### src/rtl/neuron_column_sched.sv
// Scheduler that time-multiplexes one external neuron datapath across NNEUR
// weight banks, evaluating a captured spike volley bank by bank and reporting a lowest-index winner.
module neuron_column_sched #(
  parameter int RF    = 8,
  parameter int WBITS = 3,
  parameter int NNEUR = 4,
  parameter int IDXW  = $clog2(NNEUR)
) (
  input  logic                  clk,
  input  logic                  rst,
  input  logic                  in_valid,
  output logic                  in_ready,
  input  logic [RF-1:0]         in_spikes,
  input  logic                  wt_we,
  input  logic [IDXW-1:0]       wt_addr,
  input  logic [RF*WBITS-1:0]   wt_data,
  output logic [RF-1:0]         nrn_spikes_in,
  output logic [RF*WBITS-1:0]   nrn_weights,
  input  logic                  nrn_spike_out,
  output logic                  out_valid,
  input  logic                  out_ready,
  output logic [NNEUR-1:0]      out_fire,
  output logic                  out_any,
  output logic [IDXW-1:0]       out_winner
);

  localparam int WW = RF * WBITS;
  localparam logic [IDXW-1:0] IDX_LAST = IDXW'(NNEUR - 1);

  typedef enum logic [1:0] {
    S_IDLE,
    S_EVAL,
    S_DONE
  } state_t;

  state_t            r_state;
  state_t            w_state_next;
  logic [WW-1:0]     r_bank [NNEUR];
  logic [RF-1:0]     r_volley;
  logic [NNEUR-1:0]  r_fire;
  logic              r_any;
  logic [IDXW-1:0]   r_winner;
  logic [IDXW-1:0]   r_idx;

  logic              w_accept;
  logic              w_wt_ok;
  logic [NNEUR-1:0]  w_fire_eval;
  logic [IDXW-1:0]   w_winner;
  logic [WW-1:0]     w_bank_rd;

  assign w_accept  = (r_state == S_IDLE) && in_valid && !rst;
  assign w_wt_ok   = (r_state == S_IDLE) && wt_we && (int'(wt_addr) < NNEUR);
  assign w_bank_rd = r_bank[r_idx];

  // Fire vector as it will look after this EVAL edge, so the winner can be
  // registered on the same edge that records the last neuron.
  generate
    for (genvar gi = 0; gi < NNEUR; gi++) begin : g_fire
      assign w_fire_eval[gi] = (r_idx == IDXW'(gi)) ? nrn_spike_out : r_fire[gi];
    end
  endgenerate

  always_comb begin
    w_winner = '0;
    for (int k = NNEUR - 1; k >= 0; k--) begin
      if (w_fire_eval[k]) w_winner = IDXW'(k);
    end
  end

  always_ff @(posedge clk) begin
    if (rst) r_state <= S_IDLE;
    else     r_state <= w_state_next;
  end

  always_comb begin
    w_state_next  = r_state;
    in_ready      = 1'b0;
    out_valid     = 1'b0;
    nrn_spikes_in = '0;
    nrn_weights   = '0;
    case (r_state)
      S_IDLE: begin
        in_ready = !rst;
        if (w_accept) w_state_next = S_EVAL;
      end
      S_EVAL: begin
        nrn_spikes_in = r_volley;
        nrn_weights   = w_bank_rd;
        if (r_idx == IDX_LAST) w_state_next = S_DONE;
      end
      S_DONE: begin
        out_valid = !rst;
        if (out_ready) w_state_next = S_IDLE;
      end
      default: w_state_next = S_IDLE;
    endcase
  end

  always_ff @(posedge clk) begin
    if (rst) begin
      for (int k = 0; k < NNEUR; k++) r_bank[k] <= '0;
    end else if (w_wt_ok) begin
      r_bank[wt_addr] <= wt_data;
    end
  end

  always_ff @(posedge clk) begin
    if (rst) begin
      r_volley <= '0;
      r_fire   <= '0;
      r_any    <= 1'b0;
      r_winner <= '0;
      r_idx    <= '0;
    end else begin
      case (r_state)
        S_IDLE: begin
          if (w_accept) begin
            r_volley <= in_spikes;
            r_fire   <= '0;
            r_idx    <= '0;
          end
        end
        S_EVAL: begin
          r_fire <= w_fire_eval;
          if (r_idx == IDX_LAST) begin
            r_any    <= |w_fire_eval;
            r_winner <= w_winner;
          end else begin
            r_idx <= r_idx + IDXW'(1);
          end
        end
        default: ;
      endcase
    end
  end

  assign out_fire   = r_fire;
  assign out_any    = r_any;
  assign out_winner = r_winner;

endmodule

### config.mk
export PLATFORM = ihp-sg13g2
export DESIGN_NAME = neuron_column_sched
export DESIGN_NICKNAME = d
export VERILOG_FILES = /design/src/rtl/neuron_column_sched.sv
export SDC_FILE = /design/constraint.sdc
export NUM_CORES = 1
export LEC_CHECK = 0
export BUFFER_PORTS_ARGS = -buffer_cell sg13g2_buf_2
export CORE_MARGIN = 20
export CORE_UTILIZATION = 59
export CTS_BUF_LIST = sg13g2_buf_8
export DETAILED_ROUTE_END_ITERATION = 8
export GPL_TIMING_DRIVEN = 0
export PLACE_DENSITY = 0.83
export SKIP_CTS_REPAIR_TIMING = 1
export SLEW_MARGIN = 30
export SYNTH_ARGS = -nofsm -noshare
export SYNTH_HDL_FRONTEND = slang
export SYNTH_SLANG_ARGS = --single-unit
### constraint.sdc
create_clock -name clk -period 1.3 [get_ports clk]
set_input_delay 0.065 -clock clk [delete_from_list [all_inputs] [get_ports clk]]
set_output_delay 0.065 -clock clk [all_outputs]
set_load 0.01 [all_outputs]
==> out/qor.yml, run 1 <==
slowest_stage: "dfrbpq_2"
final-seq-area_mm2: 0.00574
worst_slew_pin_slew_ns: 0.246
synth_warnings: 1
avgRoutedWirePerCell_um: 32.4
cap_violations: 0
synth_top_flop_cell: "dfrbpq_1"
num_rows: 35
num_tap_cells: 0
antennaDiodeCount: 0
clock.fmax_ghz: 0.730
placedCellCount: 814
viasPerCell: 6.45
overflow: 0
crit_start: "r_state[1]$_SDFFE_PP0P_"
htreeDepth: 5
required_ns: 1.45
synth_top_area_share_pct: 53.2
seq_area_frac_synth_pct: 53.2
hpwl_um: 18000
grt_pass1_wl_um: 37500
layout-drive-gt1-share_pct: 20.0
worstReg2RegStart: "r_state[1]$_SDFFE_PP0P_"
multiInputGateArea_mm2: 0.00458
wl_metal4_um: 3400
arrival_ns: 1.52
die_area_mm2: 0.0307
cts_sinks: 117
drv_fanout: 1
cts_tree: "built"
core_area_mm2: 0.0178
wl_metal2_um: 15400
area_growth_pct: 40.3
whs_ns: 0.0650
peakVddDrop_v: 0.0117
cts_buffer_depth: 3
initial_core_util_pct: 60.4
dpl_cell_area_mm2: 0.0126
drt_iter0_drc: 635
vias: 6001
crit_chain: "buf_8, or2_2, nor2_2, buf_2, buf_2, buf_8, nand2_1, o21ai_1"
synth.avg_cell_area_um2: 18.6
power_density_mw_per_mm2: 677
wl_um: 30100
yosys-top-cells-count: "dfrbpq_1 (117), nand2_1 (101), o21ai_1 (80)"
antenna_found_initial: 0
cp-start-kind: "flop"
min_from: "nrn_spike_out"
layout_setup_ws_ns: -0.0699
yosys.area.top_type: "dfrbpq_1"
synth.area.top_cells: "dfrbpq_1 (53%), mux4_1 (8.5%), nand2_1 (6.8%)"
dieHeight_um: 175
root_buffer: "buf_8"
drc_errors: 0
violations: "max-fanout violations, negative setup slack"
outcome: "finished with violations"
dr.pass1.iters: 5
period_share_pct: 105
cp-end-kind: "flop"
stdcell_count: 931
slowest_delay_ns: 0.20
ys_types: 30
leakagePower_nw: 322
netlist_instances: 578
relSlewSlack_pct: 90.2
finalSetupViolations: 37
io_buffers: 78
dr.max_layer_used: "Metal5"
ioPinCount: 81
fin_area_mm2: 0.0151
fin_skew_ns: 0.00665
cts_made_buffers: 49
nets: 962
cts.reportedPaths.clkPinSlew_ns: 0.03
synth.most_common_cell: "dfrbpq_1"
antenna_left: 0
gp_congestion: 0.503
fin_crit_ns: 1.37
grtUsageTotal_pct: 10.8
clk_latency_ns: 0.30
worst-setup-path-type: "reg -> reg"
ys_ff_latch: 117
postLayoutCoreUtil_pct: 84.7
grt_pass1_vias: 5192
n_fill_cell: 531
die_w_um: 175
finalHoldViolations: 0
route.metal3.wl_um: 11300
crit_fanout: 8
grt_max_degree: 17
min_path_type: "in -> reg"
slew_viol_final: 0
netlist_area_mm2: 0.0108
-- registers in the layout, indices dropped and copies added, names as in the netlist, named ones only --
name        count
r_bank         96
r_volley        8
out_fire        4
out_winner      2
r_idx           2
r_state         2
out_any         1
-- layer usage --
layer   vias to the layer above  track usage, %
Metal1                     2653               -
Metal4                        6           0.398
Metal2                     2846            29.3
Metal3                      496            15.2
Metal5                        -               0
-- through the flow --
| step | worst slack, ns | setup TNS, ns | power (mW) |
|---|---|---|---|
| 2_1_floorplan | 0.218 | 0 | 5.62 |
| 3_3_place_gp | 0.0390 | 0 | 5.80 |
| 3_5_place_dp | -0.466 | -27.40 | 5.86 |
| 4_1_cts | -0.575 | -40.30 | 9.90 |
| 5_1_grt | -0.0914 | -3.74 | 10.4 |
| 6_report | -0.0699 | -0.786 | 10.2 |
-- critical path, delay by kind of cell (launching register included) --
family / cells / cell delay [ns]
buffers and inverters: 4 / 0.46
AO/OA/AOI/OAI: 1 / 0.17
AND/OR/NAND/NOR: 3 / 0.40
flip-flops: 1 / 0.20
-- cell families (layout without fill, tap and decap cells) --
kind of cell           Yosys count  in the layout  synth area share, %
AO/OA/AOI/OAI                   95             95                 8.12
multiplexers                    60             60                 14.5
buffers and inverters           53            290                 4.31
flip-flops                     117            117                 53.2
AND/OR/NAND/NOR                252            252                 19.8
other                            1            117               0.0674
-- power by group --
| part | total, mW | internal (mW) | switching [mW] |
|---|---|---|---|
| clock network | 4.17 | 2.78 | 1.39 |
| logic | 0.932 | 0.501 | 0.431 |
| registers | 5.13 | 5.07 | 0.0635 |
-- final cells by class --
type	instances	area share (%)
clock buffer	49	7.65
buffer	43	3.53
inverter	4	0.144
tie	117	5.62
clock inverter	11	0.396
sequential	117	38.0
timing repair buffer	183	14.4
multi-input combinational	407	30.3
-- cell usage in the layout (no fill, tap or decap) --
cell and instances:
a21o_1 1, a21oi_1 10, a21oi_2 1, a221oi_1 1
a22oi_1 2, and2_1 32, and3_1 1, buf_1 65
buf_16 4, buf_2 90, buf_4 11, buf_8 72
dfrbpq_1 113, dfrbpq_2 4, dlygate4sd3_1 33, inv_1 15
mux2_1 36, mux4_1 24, nand2_1 101, nand2b_1 54
nand3_1 4, nand3b_1 1, nand4_1 1, nor2_1 11
nor2_2 1, nor2b_1 37, nor3_1 1, nor4_1 1
nor4_2 2, o21ai_1 80, or2_1 2, or2_2 1
or3_1 1, or4_1 1, tiehi 117
-- worst paths after layout --
check,to,slack [ns],cells past startpoint
max,r_bank[3][23]$_DFFE_PP_,-0.07,8
min,out_fire[1]$_SDFFE_PP0P_,0.06,3
max reg2reg,r_bank[3][23]$_DFFE_PP_,-0.07,8
min reg2reg,r_bank[3][5]$_DFFE_PP_,0.29,2
Power figures use the tool's default switching activity.
==> run 2, diff against run 1 <==
- CORE_UTILIZATION: 59 -> 60
- CTS_CLUSTER_DIAMETER: unset -> 120
- PLACE_DENSITY: 0.83 -> 0.85
- clock period: 1.3 -> 1.64 ns (I/O delays scaled with it)
==> run 2 against run 1 <==
Compared with the run above: the run still ends with max-fanout violations, negative setup slack unresolved; worst setup slack improved by 0.025 ns; clock-buffer cell count unchanged; sequential share of layout area increased by 1.5 points; via count decreased by 5.2%; maximum frequency decreased by 19%; clock power decreased by 21%; total power decreased by 22%; non-clock buffer count decreased by 21.
==> out/qor.yml, run 2 (same netlist as run 1, synthesis figures left out) <==
peakVddDrop_v: 0.00939
slew_viol_final: 0
ioPinCount: 81
dieHeight_um: 174
postLayoutCoreUtil_pct: 84.7
num_tap_cells: 0
die_area_mm2: 0.0303
grt_pass1_wl_um: 36900
violations: "max-fanout violations, negative setup slack"
arrival_ns: 1.84
required_ns: 1.80
cts_sinks: 117
drc_errors: 0
period_share_pct: 103
fin_tns_setup_ns: -0.0913
grt_max_degree: 17
top_usage_layer: "Metal2"
use_metal2_pct: 28.0
cap_violations: 0
crit_chain: "buf_4, buf_1, or2_1, buf_2, nor4_2, buf_2, buf_2, buf_2, buf_4, o21ai_1"
viasPerCell: 6.25
grt_pass1_vias: 5174
wl_um: 28200
avgRoutedWirePerCell_um: 30.9
grtUsageTotal_pct: 10.7
vias: 5689
cp-end-kind: "flop"
fin_crit_ns: 1.68
crit_path_frequent_cell: "buf_2"
crit_fanout: 8
slowest_delay_ns: 0.19
antenna_found_initial: 0
clock.fmax_ghz: 0.594
cts_tree: "built"
relSlewSlack_pct: 88.3
initial_core_util_pct: 62.8
slowest_stage: "nor4_2"
die_w_um: 174
worst_slew_pin_slew_ns: 0.293
finalSetupViolations: 7
cts_made_buffers: 49
num_rows: 34
overflow: 0
power_density_mw_per_mm2: 553
io_buffers: 78
fin_skew_ns: 0.00648
core_area_mm2: 0.0171
htreeDepth: 5
largest_reg_flops: 96
layout-drive-gt1-share_pct: 18.4
finalHoldViolations: 0
min_path_type: "in -> reg"
top_register: "r_bank"
gp_congestion: 0.536
antenna_left: 0
cp-start-kind: "flop"
use_metal3_pct: 16.0
nets: 941
final_cell_mix: "dfrbpq_1 (117), tiehi (117), nand2_1 (101)"
dp_slack_ns: -0.120
area_growth_pct: 34.7
worst-setup-path-type: "reg -> reg"
dr.pass1.iters: 5
root_buffer: "buf_8"
drv_fanout: 1
outcome: "finished with violations"
hpwl_um: 17600
clk_latency_ns: 0.30
cts.reportedPaths.clkPinSlew_ns: 0.03
drt_iter0_drc: 486
leakagePower_nw: 296
grt_util_metal4_pct: 0.223
layout_setup_ws_ns: -0.0449
cts_buffer_depth: 3
antennaDiodeCount: 0
## run 2: cell types whose count changed in the layout (fill, tap and decap cells not counted)
cell | before | now
dfrbpq_2 | 4 | 0
buf_8 | 72 | 54
a21oi_1 | 10 | 11
or2_2 | 1 | 0
buf_16 | 4 | 0
buf_2 | 90 | 99
buf_1 | 65 | 57
or2_1 | 2 | 3
a21oi_2 | 1 | 0
dfrbpq_1 | 113 | 117
## run 2: final timing paths
path,startpoint,end,slack (ns),cells past startpoint
setup / recovery,r_state[1]$_SDFFE_PP0P_,r_bank[0][21]$_SDFFCE_PN0P_,-0.04,10
hold / removal,nrn_spike_out,out_fire[1]$_SDFFE_PP0P_,0.08,3
setup reg to reg,r_state[1]$_SDFFE_PP0P_,r_bank[0][21]$_SDFFCE_PN0P_,-0.04,10
hold reg to reg,r_bank[3][7]$_DFFE_PP_,r_bank[3][7]$_DFFE_PP_,0.29,2
## run 2: worst max-delay path: cells and delay by family, from the launching register on
kind                   cells  cell delay [ns]
AO/OA/AOI/OAI              1             0.12
buffers and inverters      7             0.94
flip-flops                 1             0.17
AND/OR/NAND/NOR            2             0.33
## run 2: area by class of cell
class / instances / area, um^2
inverter: 4 / 21.8
sequential: 117 / 5730
tie: 117 / 849
clock inverter: 11 / 59.9
buffer: 48 / 439
timing repair buffer: 157 / 1690
multi-input combinational: 407 / 4570
clock buffer: 49 / 1160
fill: 538 / 2630
## run 2: routing by layer
layer,vias up,wire length (um)
Metal1,2607,-
Metal2,2676,14400
Metal3,402,10900
Metal4,4,2860
Metal5,-,22
## run 2: per-stage QoR
step	hold slack [ns]	instances	area, um^2	power, mW
detailed placement	0.268	814	12600	4.64
finish	0.0795	910	14500	8.02
global route	0.0971	910	14500	8.18
floorplan	0.178	694	11600	4.45
global placement	0.263	772	12300	4.59
CTS	-0.0427	874	13800	7.86
## run 2: power breakdown
part	internal (mW)	switching, mW
clock network	2.20	1.09
registers	4.02	0.0491
logic	0.344	0.316
total	6.56	1.46
==> run 3, diff against run 2 <==
- CORE_MARGIN: 20 -> 35
- CTS_BUF_LIST: sg13g2_buf_8 -> unset
==> run 3 against run 2 <==
Compared with the run above: the flow finishes with violations (max-fanout violations); worst hold slack worse by 0.062 ns; sequential cell count stayed put; non-clock buffer count is 3 higher; utilization is 1.2 points lower; global-route usage is 2.8 points lower; combinational power is 2% higher; sequential share of layout area is 0.43 points higher; first-iteration DRC count is 28% lower; critical endpoint is now nrn_weights[21]; largest cell class unchanged; largest power group unchanged.
==> out/qor.yml, run 3 (same netlist as run 1, synthesis figures left out) <==
crit_path_end: "nrn_weights[21]"
hpwl_um: 19100
r2r_setup_slack_ns: 0.10
power_density_mw_per_mm2: 495
min_path_type: "in -> reg"
top_register: "r_bank"
htreeDepth: 5
die_w_um: 204
num_rows: 34
grtUsageTotal_pct: 7.94
fin_skew_ns: 0.00738
cts_buffer_depth: 3
area_growth_pct: 33.3
largest_reg_flops: 96
viasPerCell: 5.79
dieHeight_um: 204
layout_commonest_cell: "tiehi"
finalSetupViolations: 0
nets: 944
cp-start-kind: "flop"
outcome: "finished with violations"
ioPinCount: 81
leakagePower_nw: 297
antenna_left: 0
num_tap_cells: 0
peakVddDrop_v: 0.00930
core_area_mm2: 0.0172
finalHoldViolations: 0
final_cell_mix: "tiehi (117), dfrbpq_1 (116), nand2_1 (101)"
overflow: 0
r2r-end: "r_bank[0][23]$_SDFFCE_PN0P_"
antenna_found_initial: 0
dr.pass1.iters: 4
required_ns: 1.56
vias: 5289
worst-setup-path-type: "reg -> out"
gp_congestion: 0.502
drv_fanout: 1
grt_max_degree: 17
clock.fmax_ghz: 0.646
cts_sinks: 117
crit_fanout: 8
antennaDiodeCount: 0
wl_um: 26400
rsz0062_at_grt: "false"
reg2reg_depth: 10
die_area_mm2: 0.0416
period_share_pct: 94.4
fin_crit_ns: 1.55
relSlewSlack_pct: 89.9
drt_iter0_drc: 352
fin_tns_setup_ns: 0
worst_slew_pin_slew_ns: 0.254
cp-end-kind: "output pin"
grt_pass1_vias: 5212
worstReg2RegStart: "r_state[1]$_SDFFE_PP0P_"
whs_ns: 0.0170
cts.reportedPaths.clkPinSlew_ns: 0.04
cts_tree: "built"
cts_made_buffers: 49
root_buffer: "buf_4"
arrival_ns: 1.47
initial_core_util_pct: 62.6
slew_viol_final: 0
io_buffers: 78
clk_latency_ns: 0.42
violations: "max-fanout violations"
drc_errors: 0
layout-drive-gt1-share_pct: 18.9
grt_pass1_wl_um: 38000
avgRoutedWirePerCell_um: 28.9
cap_violations: 0
## run 3: worst max-delay path, stage by stage, from the launching register on
cell and delay, ns:
dfrbpq_2 0.28, buf_2 0.19, buf_8 0.14, mux4_1 0.25, and2_1 0.09, buf_2 0.09
## run 3: final cells by class
class                      instances  area (um^2)
buffer                            48          464
clock buffer                      49          856
clock inverter                    11         59.9
fill                             596         2840
inverter                           4         21.8
multi-input combinational        407         4580
sequential                       117         5730
tie                              117          849
timing repair buffer             160         1810
## run 3: per-stage QoR
step	setup slack (ns)	power [mW]	instances	utilization, %	cell area (um^2)
3_3_place_gp	0.371	4.59	772	71.6	12300
2_1_floorplan	0.558	4.45	694	-	11600
5_1_grt	0.0133	7.27	913	83.5	14400
6_report	0.0914	7.10	913	83.5	14400
3_5_place_dp	-0.130	4.65	814	73.4	12600
4_1_cts	-0.407	6.97	874	78.7	13500
## run 3: power by group
group          switching [mW]  internal (mW)
Sequential             0.0449           4.01
Clock                   0.917           1.47
Combinational           0.304          0.366
## run 3: worst min path at each step
stage                     start  depth (start not counted)                          end  slack (ns)
global placement    wt_data[19]                          3  r_bank[2][19]$_SDFFCE_PN0P_        0.26
finish               wt_addr[1]                          5   r_bank[0][8]$_SDFFCE_PN0P_        0.02
global route         wt_addr[1]                          5   r_bank[0][8]$_SDFFCE_PN0P_       0.007
CTS                 wt_data[23]                          3  r_bank[2][23]$_SDFFCE_PN0P_       -0.17
floorplan            wt_data[0]                          2   r_bank[0][0]$_SDFFCE_PN0P_        0.18
detailed placement  wt_data[15]                          3  r_bank[0][15]$_SDFFCE_PN0P_        0.27
## run 3: metal layers
layer,vias up,GRT usage (%),wire length [um],part of all wire (%)
Metal2,2434,20.5,14100,54
Metal5,-,0,0,0
Metal4,0,0.196,1520,5.8
Metal1,2612,-,-,-
Metal3,243,12.0,10700,41
